**src/rtl/sync_tx_feeder.sv**
```systemverilog
// sync_tx_feeder: FIFO-buffered source for the sync_multi req/ack handshake.
// Runs in clk_tx; ack arrives already synchronized.
module sync_tx_feeder #(
   parameter int DATA_WIDTH = 8,
   parameter int FIFO_DEPTH = 4,
   parameter int ADDR_W     = 2,
   parameter int TIMEOUT    = 255
) (
   input  logic                  clk_tx,
   input  logic                  reset,
   input  logic [DATA_WIDTH-1:0] wr_data,
   input  logic                  wr_en,
   output logic                  full,
   output logic [ADDR_W:0]       count,
   output logic [DATA_WIDTH-1:0] tx_data,
   output logic                  tx_v,
   input  logic                  ack,
   output logic                  busy,
   output logic [1:0]            err
);

   typedef enum logic [1:0] {IDLE, REQ, RTZ} state_t;

   localparam logic [ADDR_W:0]   DEPTH = (ADDR_W+1)'(FIFO_DEPTH);
   localparam logic [ADDR_W:0]   ONE_C = (ADDR_W+1)'(1);
   localparam logic [ADDR_W-1:0] ONE_P = ADDR_W'(1);
   localparam logic [15:0]       TMO   = 16'(TIMEOUT);

   logic [DATA_WIDTH-1:0] mem [FIFO_DEPTH];
   logic [ADDR_W-1:0]     wr_ptr, rd_ptr;
   logic [ADDR_W-1:0]     wr_ptr_n, rd_ptr_n;
   logic [ADDR_W:0]       count_n;
   logic                  full_n;
   state_t                state, state_n;
   logic [DATA_WIDTH-1:0] tx_data_n;
   logic                  tx_v_n;
   logic [15:0]           tmo_cnt, tmo_n;
   logic [1:0]            err_n;
   logic                  push, pop;

   // full is registered, so a same-cycle pop never frees room for a write
   assign push = wr_en && !full;
   assign busy = (state != IDLE);

   // handshake next-state and registered-output values
   always_comb begin
      state_n   = state;
      tx_v_n    = tx_v;
      tx_data_n = tx_data;
      pop       = 1'b0;
      unique case (state)
         IDLE: begin
            // a stale high ack (e.g. left over from before reset) blocks a new request
            if (count != '0 && !ack) begin
               tx_data_n = mem[rd_ptr];
               tx_v_n    = 1'b1;
               state_n   = REQ;
            end
         end
         REQ: begin
            if (ack) begin
               tx_v_n  = 1'b0;
               pop     = 1'b1;
               state_n = RTZ;
            end
         end
         RTZ: begin
            if (!ack) state_n = IDLE;
         end
         default: begin
            tx_v_n  = 1'b0;
            state_n = IDLE;
         end
      endcase
   end

   // FIFO bookkeeping, phase timer and sticky error flags
   always_comb begin
      wr_ptr_n = wr_ptr;
      rd_ptr_n = rd_ptr;
      count_n  = count;
      tmo_n    = tmo_cnt;
      err_n    = err;
      if (push) wr_ptr_n = wr_ptr + ONE_P;
      if (pop)  rd_ptr_n = rd_ptr + ONE_P;
      if (push && !pop)      count_n = count + ONE_C;
      else if (pop && !push) count_n = count - ONE_C;
      full_n = (count_n == DEPTH);
      if (wr_en && full) err_n[0] = 1'b1;
      if (state_n != state || state == IDLE) begin
         tmo_n = '0;
      end else begin
         if (tmo_cnt != 16'hFFFF) tmo_n = tmo_cnt + 16'd1;
         // the protocol is never aborted; only the flag is raised
         if (TMO != 16'd0 && tmo_n >= TMO) err_n[1] = 1'b1;
      end
   end

   // FSM state and handshake outputs
   always_ff @(posedge clk_tx) begin
      if (!reset) begin
         state   <= IDLE;
         tx_v    <= 1'b0;
         tx_data <= '0;
      end else begin
         state   <= state_n;
         tx_v    <= tx_v_n;
         tx_data <= tx_data_n;
      end
   end

   // FIFO pointers, occupancy, timer and errors
   always_ff @(posedge clk_tx) begin
      if (!reset) begin
         wr_ptr  <= '0;
         rd_ptr  <= '0;
         count   <= '0;
         full    <= 1'b0;
         tmo_cnt <= '0;
         err     <= '0;
      end else begin
         wr_ptr  <= wr_ptr_n;
         rd_ptr  <= rd_ptr_n;
         count   <= count_n;
         full    <= full_n;
         tmo_cnt <= tmo_n;
         err     <= err_n;
      end
   end

   // FIFO storage; contents need no reset since the pointers are cleared
   always_ff @(posedge clk_tx) begin
      if (reset && push) mem[wr_ptr] <= wr_data;
   end

endmodule

```
**config.mk**
```make
export PLATFORM = asap7
export DESIGN_NAME = sync_tx_feeder
export DESIGN_NICKNAME = d
export VERILOG_FILES = /design/src/rtl/sync_tx_feeder.sv
export SDC_FILE = /design/constraint.sdc
export NUM_CORES = 1
export LEC_CHECK = 0
export ABC_CLOCK_PERIOD_IN_PS = 250
export BUFFER_PORTS_ARGS = -buffer_cell BUFx2_ASAP7_75t_R
export CAP_MARGIN = 0
export CORE_AREA = 2 2 11 11.2
export CORNER = BC
export CTS_CLUSTER_SIZE = 20
export DETAILED_ROUTE_END_ITERATION = 6
export DIE_AREA = 0 0 13 13.2
export PLACE_DENSITY = 0.79
export SLEW_MARGIN = 10
export SYNTH_ARGS = -nofsm -noshare
export SYNTH_HDL_FRONTEND = slang
export SYNTH_SLANG_ARGS = --single-unit
```
**constraint.sdc**
```tcl
# times in ps, capacitances in fF
create_clock -name clk_tx -period 250 [get_ports clk_tx]
set_input_delay 25 -clock clk_tx [delete_from_list [all_inputs] [get_ports clk_tx]]
set_output_delay 25 -clock clk_tx [all_outputs]
set_load 5 [all_outputs]
```
==> out/qor.txt, run 1 <==
synth warn -> 1
CTS tree -> built
Hold Crit Depth -> 3
share of cells above drive strength 1 -> 0.350
Die X -> 13 um
gpl congestion -> 0.537
Worst-Skew Late Latency -> 47 ps
endpoints failing setup -> 0
die height -> 13.2 um
register area share after synthesis -> 0.433
crit path max fanout -> 6
post-synth top area share -> 0.433
Detail Route Antenna Nets -> 0
final max-slew violation count -> 0
CP cell instances -> OR4x1, OR4x2, OR3x2, NOR2x2, XNOR2x1, OA21x2
Power per Cell Area -> 24900 nW/um^2
status -> complete, no violations
largest family of logic cells by synthesized area -> simple AND/OR/NAND/NOR gates
Leak -> 32.7 nW
Tot GR Track Use -> 0.0551
unrepaired setup endpoints after global routing -> false
min-delay worst type -> in2reg
Netlist cell types -> 28
Die ar. -> 172 sq um
most frequent cell after synthesis -> DFFHQNx1
fraction of registers with async set/reset -> 0
post-synthesis adder-cell area fraction -> 0
largest net degree at the start of global routing -> 36
fmax -> 4710 MHz
Starting DRT DRC Count -> 117
Crit path largest cell delay -> 54 ps
worst rel slew slack -> 0.646
Compound-Gate Fraction of Synth Area -> 0.204
core area -> 79.4 sq um
Max Clock Skew -> 4.21 ps
H-tree depth -> 3
Post-route DRC -> 0
max-cap violations -> 0
Initial Utilization -> 0.586
CTS buffer count -> 9
first-pass GRT wire length -> 1230 um
# rows -> 33
Avg WL per Cell -> 1.63 um
worst path required time -> 289 ps
Nets -> 402
Power, Total -> 1.29 mW
most common library cells after synthesis -> DFFHQNx1, INVx1, AO21x1, NOR2x1, OA211x2
Fillers -> 433
hold path start -> wr_data[7]
Resize count post-CTS -> 0
#FFs+latches synth -> 69
nature of the critical path startpoint -> flop
vias in the first global route -> 2780
Cells after Synth -> 359
ys flop type -> DFFHQNx1
WL M4 -> 56 um
ANT cells -> 0
I/O Pins -> 28
setup tns final -> 0 ps
Area Overhead vs Synth -> 11.7%
simple-gate share of the synthesized area -> 0.231
DP Wirelength -> 521 um
Arr. time, crit path -> 251 ps
PnR worst setup slack -> 37.5 ps
Mean Syn Cell Area -> 0.130 sq um
largest cells by area after synthesis -> DFFHQNx1, AO21x1, NOR2x1
CTS root buf -> BUFx2
final wirelength -> 749 um
crit path time final -> 212 ps
final cycle utilization of the critical path -> 0.850
Setup crit start -> tmo_cnt[4]
IO buf count -> 27
TritonCTS Sinks -> 69
via/cell ratio -> 6.35
storage element area -> 20.1 sq um
Reg2Reg Depth -> 6
hold_buf cts -> 9
multi-input logic area -> 22.6 sq um
slowest library cell on the worst path -> DFFHQNx1
Synth Cell Area -> 46.5 sq um
Clock Path Buffers -> 2
drt pass-1 iters -> 4
worst vdd ir -> 7.11 mV
measured slew at the worst slew-check pin -> 113 ps
Synth area leader -> DFFHQNx1
WL M2 -> 296 um
critical path class -> reg2reg
CTS clk-pin slew, worst paths -> 28 ps
Final Hold Vio Count -> 0
endpoint class of the critical path -> flop
xor/xnor share of the synthesized area -> 0.0521
GRT Residual Overflow -> 0
Mapped Nets -> 371
pre-CTS setup slack -> 37.1 ps
vias -> 2921
WL M3 -> 374 um
origin of the critical flop-to-flop path -> tmo_cnt[4]
Setup Buffers After CTS -> 0
power breakdown:
part | internal (mW) | leakage, nW | switching [mW]
clock | 0.197 | 1.78 | 0.158
sequential | 0.570 | 10.9 | 0.0683
combinational | 0.169 | 20.0 | 0.130
total | 0.937 | 32.7 | 0.356
path summary, 6_finish.rpt:
path,slack (ps),endpoint
max,38,tmo_cnt[14]
min,4,mem[2][7]
max reg2reg,38,tmo_cnt[14]
min reg2reg,41,tmo_cnt[15]
area by class of cell:
cell class,instances,share of cell area
Inverter,42,0.0354
Sequential cell,69,0.388
Clock buffer,13,0.0362
Timing Repair Buffer,44,0.0637
Clock inverter,2,0.00393
Multi-Input combinational cell,224,0.436
Tap cell,66,0.0371
flip-flops by register name, summed over array words and instances (netlist names):
signal,cells
tx_v,1
wr_ptr,2
full,1
state,2
err,2
count,3
tx_data,8
mem,32
tmo_cnt,16
rd_ptr,2
per-stage QoR:
stage	util	instances	hold WS (ps)	area [sq um]
detailed placement	0.619	435	40.1	49.1
CTS	0.653	459	1.31	51.8
global placement	0.619	435	40.5	49.1
floorplan	-	359	24.5	46.5
global route	0.654	460	0.580	51.9
finish	0.654	460	3.82	51.9
worst max-delay path, delay by kind of cell, from the launching register on:
family	cells	cell delay, ps
xor+xnor	1	16
compound gates	1	17
flops	1	54
simple gates	4	116
routing by layer:
layer  up-vias  share of wire  global-route usage
M1        1251              -                   -
M2        1530           0.40               0.119
M3         114           0.50               0.110
M4          26          0.075              0.0199
M5           0          0.029              0.0186
M6           0              0                   0
M7           -              0                   0
logic make-up after synthesis:
| kind of cell | count (synthesis) |
|---|---|
| simple gates | 118 |
| compound gates | 91 |
| flops | 69 |
| buf+inv | 66 |
| xor+xnor | 15 |
cells in the final DEF (no fill, tap or decap), drive strengths merged:
master  netlist  final
INV          42     44
AO22          1      1
XOR2          9      9
AND2         12     12
AOI21         3      3
BUF          24     57
AO31          1      1
OA211        26     26
AO21         37     37
OA21         17     17
OR4          11     11
OAI21         5      5
DFFHQN       69     69
OR3          17     17
AND3         12     12
OAI22         1      1
NAND3         1      1
OR2           4      4
AND4          2      2
NOR3          1      1
NOR2         38     38
XNOR2         6      6
NAND2        20     20
No activity file was read; power rests on OpenSTA's default activity.
==> run 2: changes to the inputs <==
- ABC_AREA: unset -> 1
- ABC_CLOCK_PERIOD_IN_PS: 250 -> 190
- CORE_AREA: 2 2 11 11.2 -> 2 2 11.6 11.8
- DIE_AREA: 0 0 13 13.2 -> 0 0 13.6 13.8
- PLACE_DENSITY: 0.79 -> 0.76
- clock period: 250 -> 190 ps (I/O delays scaled with it)
==> out/qor.txt, run 2 <==
unrepaired setup endpoints after global routing -> true
drt pass-1 iters -> 4 (unchanged)
Synth area leader -> DFFHQNx1
ANT cells -> 0 (unchanged)
Starting DRT DRC Count -> 100 (-15%)
Detail Route Antenna Nets -> 0 (unchanged)
vias in the first global route -> 3154 (+13%)
status -> finished, violations left
post-synthesis adder-cell area fraction -> 0 (unchanged)
Final Hold Vio Count -> 0 (unchanged)
Compound-Gate Fraction of Synth Area -> 0.245 (+0.0411)
Avg WL per Cell -> 1.55 um (-5.1%)
register area share after synthesis -> 0.416 (-0.0164)
nature of the critical path startpoint -> flop
most common cell after layout, fill and taps aside -> AO21x1
final cycle utilization of the critical path -> 1.02 (+0.168)
core area -> 89.8 sq um (+13%)
GRT Residual Overflow -> 0 (unchanged)
largest cells by area after synthesis -> DFFHQNx1, AO21x1, NOR2x1
PnR worst setup slack -> -3.33 ps (-40.8 ps)
largest family of logic cells by synthesized area -> simple AND/OR/NAND/NOR gates
Power per Cell Area -> 29400 nW/um^2 (+18%)
CTS root buf -> BUFx2
die height -> 13.8 um (+4.5%)
Leak -> 36.9 nW (+13%)
min-delay worst type -> in2reg
Worst-Skew Late Latency -> 46 ps (-2 ps)
final wirelength -> 833 um (+11%)
Clock Path Buffers -> 2 (unchanged)
via/cell ratio -> 6.20 (-2.4%)
Post-DP Area -> 54.1 sq um (+10%)
Netlist cell types -> 22 (-21%)
TritonCTS Sinks -> 69 (unchanged)
CTS clk-pin slew, worst paths -> 26 ps (-2 ps)
gpl congestion -> 0.510 (-5.1%)
max FFs per register -> 32 (unchanged)
most common library cells after synthesis -> AO21x1, DFFHQNx1, NOR2x1
Arr. time, crit path -> 226 ps (-26 ps)
IO buf count -> 27 (unchanged)
first-pass GRT wire length -> 1400 um (+14%)
fraction of registers with async set/reset -> 0 (unchanged)
Largest regs -> mem (32), tmo_cnt (16), tx_data (8)
Area Overhead vs Synth -> 19.4%
share of cells above drive strength 1 -> 0.322 (-0.0283)
critical path class -> reg2reg
CTS tree -> built
switching power -> 0.511 mW (+43%)
worst path required time -> 222 ps (-66 ps)
Power Internal -> 1.19 mW (+27%)
#FFs+latches synth -> 69 (unchanged)
Largest Register -> mem
Max Clock Skew -> 4.76 ps (+0.554 ps)
most frequent cell after synthesis -> AO21x1
max-cap violations -> 0 (unchanged)
Nets -> 476 (+18%)
CTS buffer count -> 9 (unchanged)
H-tree depth -> 3 (unchanged)
measured slew at the worst slew-check pin -> 54.4 ps (-58.7 ps)
Post-route DRC -> 0 (unchanged)
worst rel slew slack -> 0.830 (+0.183)
clock network power share -> 0.205 (-0.070)
fmax -> 5170 MHz (+9.9%)
Tot GR Track Use -> 0.0558 (+0.000702)
Placed Instances -> 498 (+14%)
Mapped Nets -> 393 (+5.9%)
crit path max fanout -> 4 (-2)
setup tns final -> -3.33 ps (-3.33 ps)
# rows -> 35 (+6.1%)
most frequent cells in the layout -> AO21x1, DFFHQNx1, NOR2x1, BUFx2, BUFx3
ys flop type -> DFFHQNx1
DP Wirelength -> 615 um (+18%)
I/O Pins -> 28 (unchanged)
largest net degree at the start of global routing -> 19 (-47%)
crit path time final -> 193 ps (-19.2 ps)
Synth Cell Area -> 48.3 sq um (+4.0%)
endpoints failing setup -> 1 (+1)
simple-gate share of the synthesized area -> 0.247 (+0.0159)
combinational fraction of design power -> 0.272 (+0.041)
Switching Share -> 0.301 (+0.0252)
xor/xnor share of the synthesized area -> 0.0232 (-0.0288)
Mean Syn Cell Area -> 0.127 sq um (-2.1%)
synth warn -> 1 (unchanged)
pre-CTS setup slack -> -0.522 ps (-37.7 ps)
final max-slew violation count -> 0 (unchanged)
Layout Cells excl Fill -> 539 (+17%)
Die X -> 13.6 um (+4.6%)
fin area -> 57.7 sq um (+11%)
endpoint class of the critical path -> flop
Initial Utilization -> 0.538 (-0.0475)
post-synth top area share -> 0.416 (-0.0164)
vias -> 3340 (+14%)
Die ar. -> 188 sq um (+9.4%)
Cells after Synth -> 381 (+6.1%)
worst vdd ir -> 6.47 mV (-9.0%)
violated checks -> setup timing
sequential share of power -> 0.522 (+0.028)
==> run 2: changes by cell type after synthesis, sizes merged, moves of 6 or more <==
cell | before | now
BUF | 24 | 18
OA21 | 17 | 11
OR3 | 17 | 0
OA211 | 26 | 0
AOI211 | 0 | 8
NOR2 | 38 | 68
AOI21 | 3 | 13
OAI21 | 5 | 12
AND3 | 12 | 19
XOR2 | 9 | 3
OR4 | 11 | 0
AO21 | 37 | 73
==> run 2: layout make-up <==
type	count	area (sq um)
Timing Repair Buffer	90	7.28
Inverter	40	1.78
Clock inverter	2	0.146
Multi-Input combinational cell	254	25.0
Clock buffer	14	1.36
Fill cell	458	32.1
Sequential cell	69	20.1
Tap cell	70	2.04
==> run 2: final timing paths <==
path              start         end  slack [ps]  cells past startpoint
max          tmo_cnt[1]      err[1]          -3                      9
min                 ack    state[1]           4                      3
max reg2reg  tmo_cnt[1]      err[1]          -3                      9
min reg2reg  tx_data[0]  tx_data[0]          41                      1
==> run 2: kinds of logic after synthesis <==
logic type / Yosys count
buffers and inverters: 58
DFF: 69
AOI/OAI and AO/OA: 117
and+or+nand+nor: 130
xor gates and xnor gates: 7
==> run 2: critical path: stages (launching register included) <==
cell and delay [ps]:
DFFHQNx1 48, NOR2x2 18, NAND2x2 19, BUFx6f 17, XNOR2x2 27, OAI21x1 11, NAND2x1 8, NOR2x1 10
NOR3x1 10, OAI21x1 10
==> run 2: stage by stage <==
stage	total power, mW	hold WS, ps	util
after floorplan	1.29	22.6	-
after global placement	1.36	38.1	0.603
after detailed placement	1.36	38.3	0.603
after CTS	1.70	0.0487	0.639
after global routing	1.75	1.80	0.643
final	1.70	4.18	0.643
==> run 2: layer usage <==
metal,vias up,track usage,wire length [um]
M5,0,0.0166,22
M6,0,0,0
M7,-,0,0
M1,1403,-,-
M4,35,0.0139,56
M2,1750,0.116,308
M3,152,0.122,445
==> run 2: timing repair <==
| item | CTS | global route |
|---|---|---|
| endpoints found under the hold margin | 38 | 6 |
| setup endpoints to repair | 1 | 1 |
| hold buffers | 19 | 3 |
| pin swaps | 5 | 1 |
| setup buffers | 3 | 0 |
| gates cloned | 0 | 0 |
| gates resized for setup | 5 | 1 |
==> run 2: power groups by stage <==
| stage | clock [mW] | combinational, mW | sequential (mW) |
|---|---|---|---|
| 2_1_floorplan | 0 | 0.388 | 0.900 |
| 3_3_place_gp | 0 | 0.447 | 0.909 |
| 3_5_place_dp | 0 | 0.451 | 0.910 |
| 4_1_cts | 0.351 | 0.463 | 0.888 |
| 5_1_grt | 0.369 | 0.484 | 0.896 |
| 6_report | 0.349 | 0.462 | 0.887 |
==> run 3: changes to the inputs <==
- PLACE_DENSITY: 0.76 -> 0.79
==> out/qor.txt, run 3 (synthesized netlist as in run 2, its figures left out) <==
status -> finished, violations left
violated checks -> setup timing
Reg2Reg Depth -> 10 (+1)
most common cell after layout, fill and taps aside -> AO21x1
vias -> 3322 (-0.54%)
Detail Route Antenna Nets -> 0 (unchanged)
Clock Path Buffers -> 2 (unchanged)
drt pass-1 iters -> 2 (-2)
min-delay worst type -> in2reg
endpoint class of the critical path -> flop
pre-CTS setup slack -> -1.03 ps (-0.504 ps)
Worst-Skew Late Latency -> 48 ps (+2 ps)
Final Util -> 0.650 (+0.00747)
TritonCTS Sinks -> 69 (unchanged)
Arr. time, crit path -> 230 ps (+4 ps)
Die ar. -> 188 sq um (unchanged)
via/cell ratio -> 6.15 (-0.72%)
gpl congestion -> 0.504 (-1.1%)
crit path time final -> 196 ps (+2.29 ps)
IO buf count -> 27 (unchanged)
Leak -> 37.4 nW (+1.3%)
CTS clk-pin slew, worst paths -> 30 ps (+4 ps)
Initial Utilization -> 0.538 (unchanged)
H-tree depth -> 3 (unchanged)
Hold Crit Depth -> 3 (unchanged)
first-pass GRT wire length -> 1460 um (+3.9%)
fmax -> 5110 MHz (-1.2%)
GRT Residual Overflow -> 0 (unchanged)
Tot GR Track Use -> 0.0582 (+0.00237)
I/O Pins -> 28 (unchanged)
largest net degree at the start of global routing -> 18 (-1)
GR Util M4 -> 0.0152 (+0.00128)
CTS root buf -> BUFx2
origin of the critical flop-to-flop path -> tmo_cnt[10]
Die X -> 13.6 um (unchanged)
most frequent cells in the layout -> AO21x1, DFFHQNx1, NOR2x1, BUFx2, BUFx3
hold path start -> reset
Largest regs -> mem (32), tmo_cnt (16), tx_data (8)
DP Wirelength -> 610 um (-0.85%)
worst vdd ir -> 9.02 mV (+39%)
# rows -> 35 (unchanged)
Largest Register -> mem
ANT cells -> 0 (unchanged)
critical path class -> reg2reg
endpoints failing setup -> 1 (unchanged)
Avg WL per Cell -> 1.55 um (+0.53%)
worst rel slew slack -> 0.727 (-0.102)
unrepaired setup endpoints after global routing -> true
PnR worst setup slack -> -5.62 ps (-2.29 ps)
M2 Use GR -> 0.123 (+0.00713)
nature of the critical path startpoint -> flop
core area -> 89.8 sq um (unchanged)
final cycle utilization of the critical path -> 1.03 (+0.0120)
Starting DRT DRC Count -> 50 (-50%)
Area Overhead vs Synth -> 20.8%
Most Crowded Layer GR -> M2
Final Hold Vio Count -> 0 (unchanged)
die height -> 13.8 um (unchanged)
worst path required time -> 224 ps (+2 ps)
worst hold margin -> 5.99 ps (+1.81 ps)
max-cap violations -> 0 (unchanged)
CTS buffer count -> 9 (unchanged)
Power per Cell Area -> 30000 nW/um^2 (+1.8%)
crit path max fanout -> 3 (-1)
flop-to-flop setup slack -> -6 ps (-2 ps)
measured slew at the worst slew-check pin -> 87.2 ps (+32.8 ps)
hold path endpoint -> rd_ptr[1]
final wirelength -> 839 um (+0.72%)
vias in the first global route -> 3240 (+2.7%)
Max Clock Skew -> 5.01 ps (+0.245 ps)
CTS tree -> built
final max-slew violation count -> 0 (unchanged)
Post-route DRC -> 0 (unchanged)
share of cells above drive strength 1 -> 0.328 (+0.00570)
M3 global-route usage -> 0.123 (+0.000474)
Reg-to-Reg End -> err[1]
Nets -> 477 (+0.21%)
max FFs per register -> 32 (unchanged)
==> run 3: changes by cell type in the layout (fill, tap and decap cells not counted), moves of 2 or more <==
cell and delta:
INVx6 +2, INVx5 +2, BUFx3 +4, BUFx2 -2
BUFx4f -4
==> run 3: routing by layer <==
| layer | up-vias | wire (um) |
|---|---|---|
| M7 | - | 0 |
| M2 | 1745 | 313 |
| M1 | 1404 | - |
| M6 | 0 | 0 |
| M4 | 32 | 57 |
| M5 | 0 | 26 |
| M3 | 141 | 441 |
==> run 3: area by class of cell <==
| type | instances | area (sq um) |
|---|---|---|
| clock inverter | 6 | 0.831 |
| multi-input combinational | 254 | 25.2 |
| tap | 70 | 2.04 |
| fill | 458 | 31.4 |
| clock buffer | 10 | 1.09 |
| inverter | 40 | 1.78 |
| sequential | 69 | 20.1 |
| timing repair buffer | 91 | 7.33 |
==> run 3: power breakdown <==
group | internal, mW | total, mW | switching [mW]
logic | 0.245 | 0.461 | 0.216
clock network | 0.162 | 0.400 | 0.238
registers | 0.788 | 0.888 | 0.100
==> run 3: worst max path at each step <==
| stage | depth (start not counted) | endpoint | from | slack, ps |
|---|---|---|---|---|
| 4_1_cts | 9 | err[1] | tmo_cnt[1] | -5 |
| 3_5_place_dp | 10 | err[1] | tmo_cnt[5] | -1 |
| 2_1_floorplan | 10 | err[1] | tmo_cnt[1] | -5 |
| 3_3_place_gp | 9 | err[1] | tmo_cnt[4] | 0.7 |
| 6_report | 10 | err[1] | tmo_cnt[10] | -6 |
| 5_1_grt | 9 | err[1] | tmo_cnt[1] | -13 |
==> run 3: stage by stage <==
| stage | std cells | total power [mW] | instance area [sq um] | setup TNS [ps] |
|---|---|---|---|---|
| final | 540 | 1.75 | 58.4 | -5.62 |
| after detailed placement | 500 | 1.36 | 54.3 | -1.03 |
| after CTS | 539 | 1.75 | 58.3 | -4.77 |
| after global placement | 500 | 1.36 | 54.3 | 0 |
| after global routing | 540 | 1.80 | 58.4 | -12.8 |
| after floorplan | 381 | 1.29 | 48.3 | -4.83 |
==> run 3: worst max-delay path, cell delays in order (launching register included) <==
cell      delay (ps)
DFFHQNx1          49
NOR2x1            13
NAND2x1           14
BUFx3             19
NOR2x1            12
AND2x2            18
OAI21x1           11
NOR2x1            12
NAND2x1           11
NOR3x1            12
OAI21x1           10
==> run 3: timing repair <==
| action | CTS | global route |
|---|---|---|
| pin swaps | 6 | 0 |
| resized for setup | 5 | 1 |
| setup endpoints to repair | 1 | 1 |
| setup buffers | 3 | 1 |
| hold endpoints to repair | 39 | 0 |
| hold buffers | 20 | 0 |
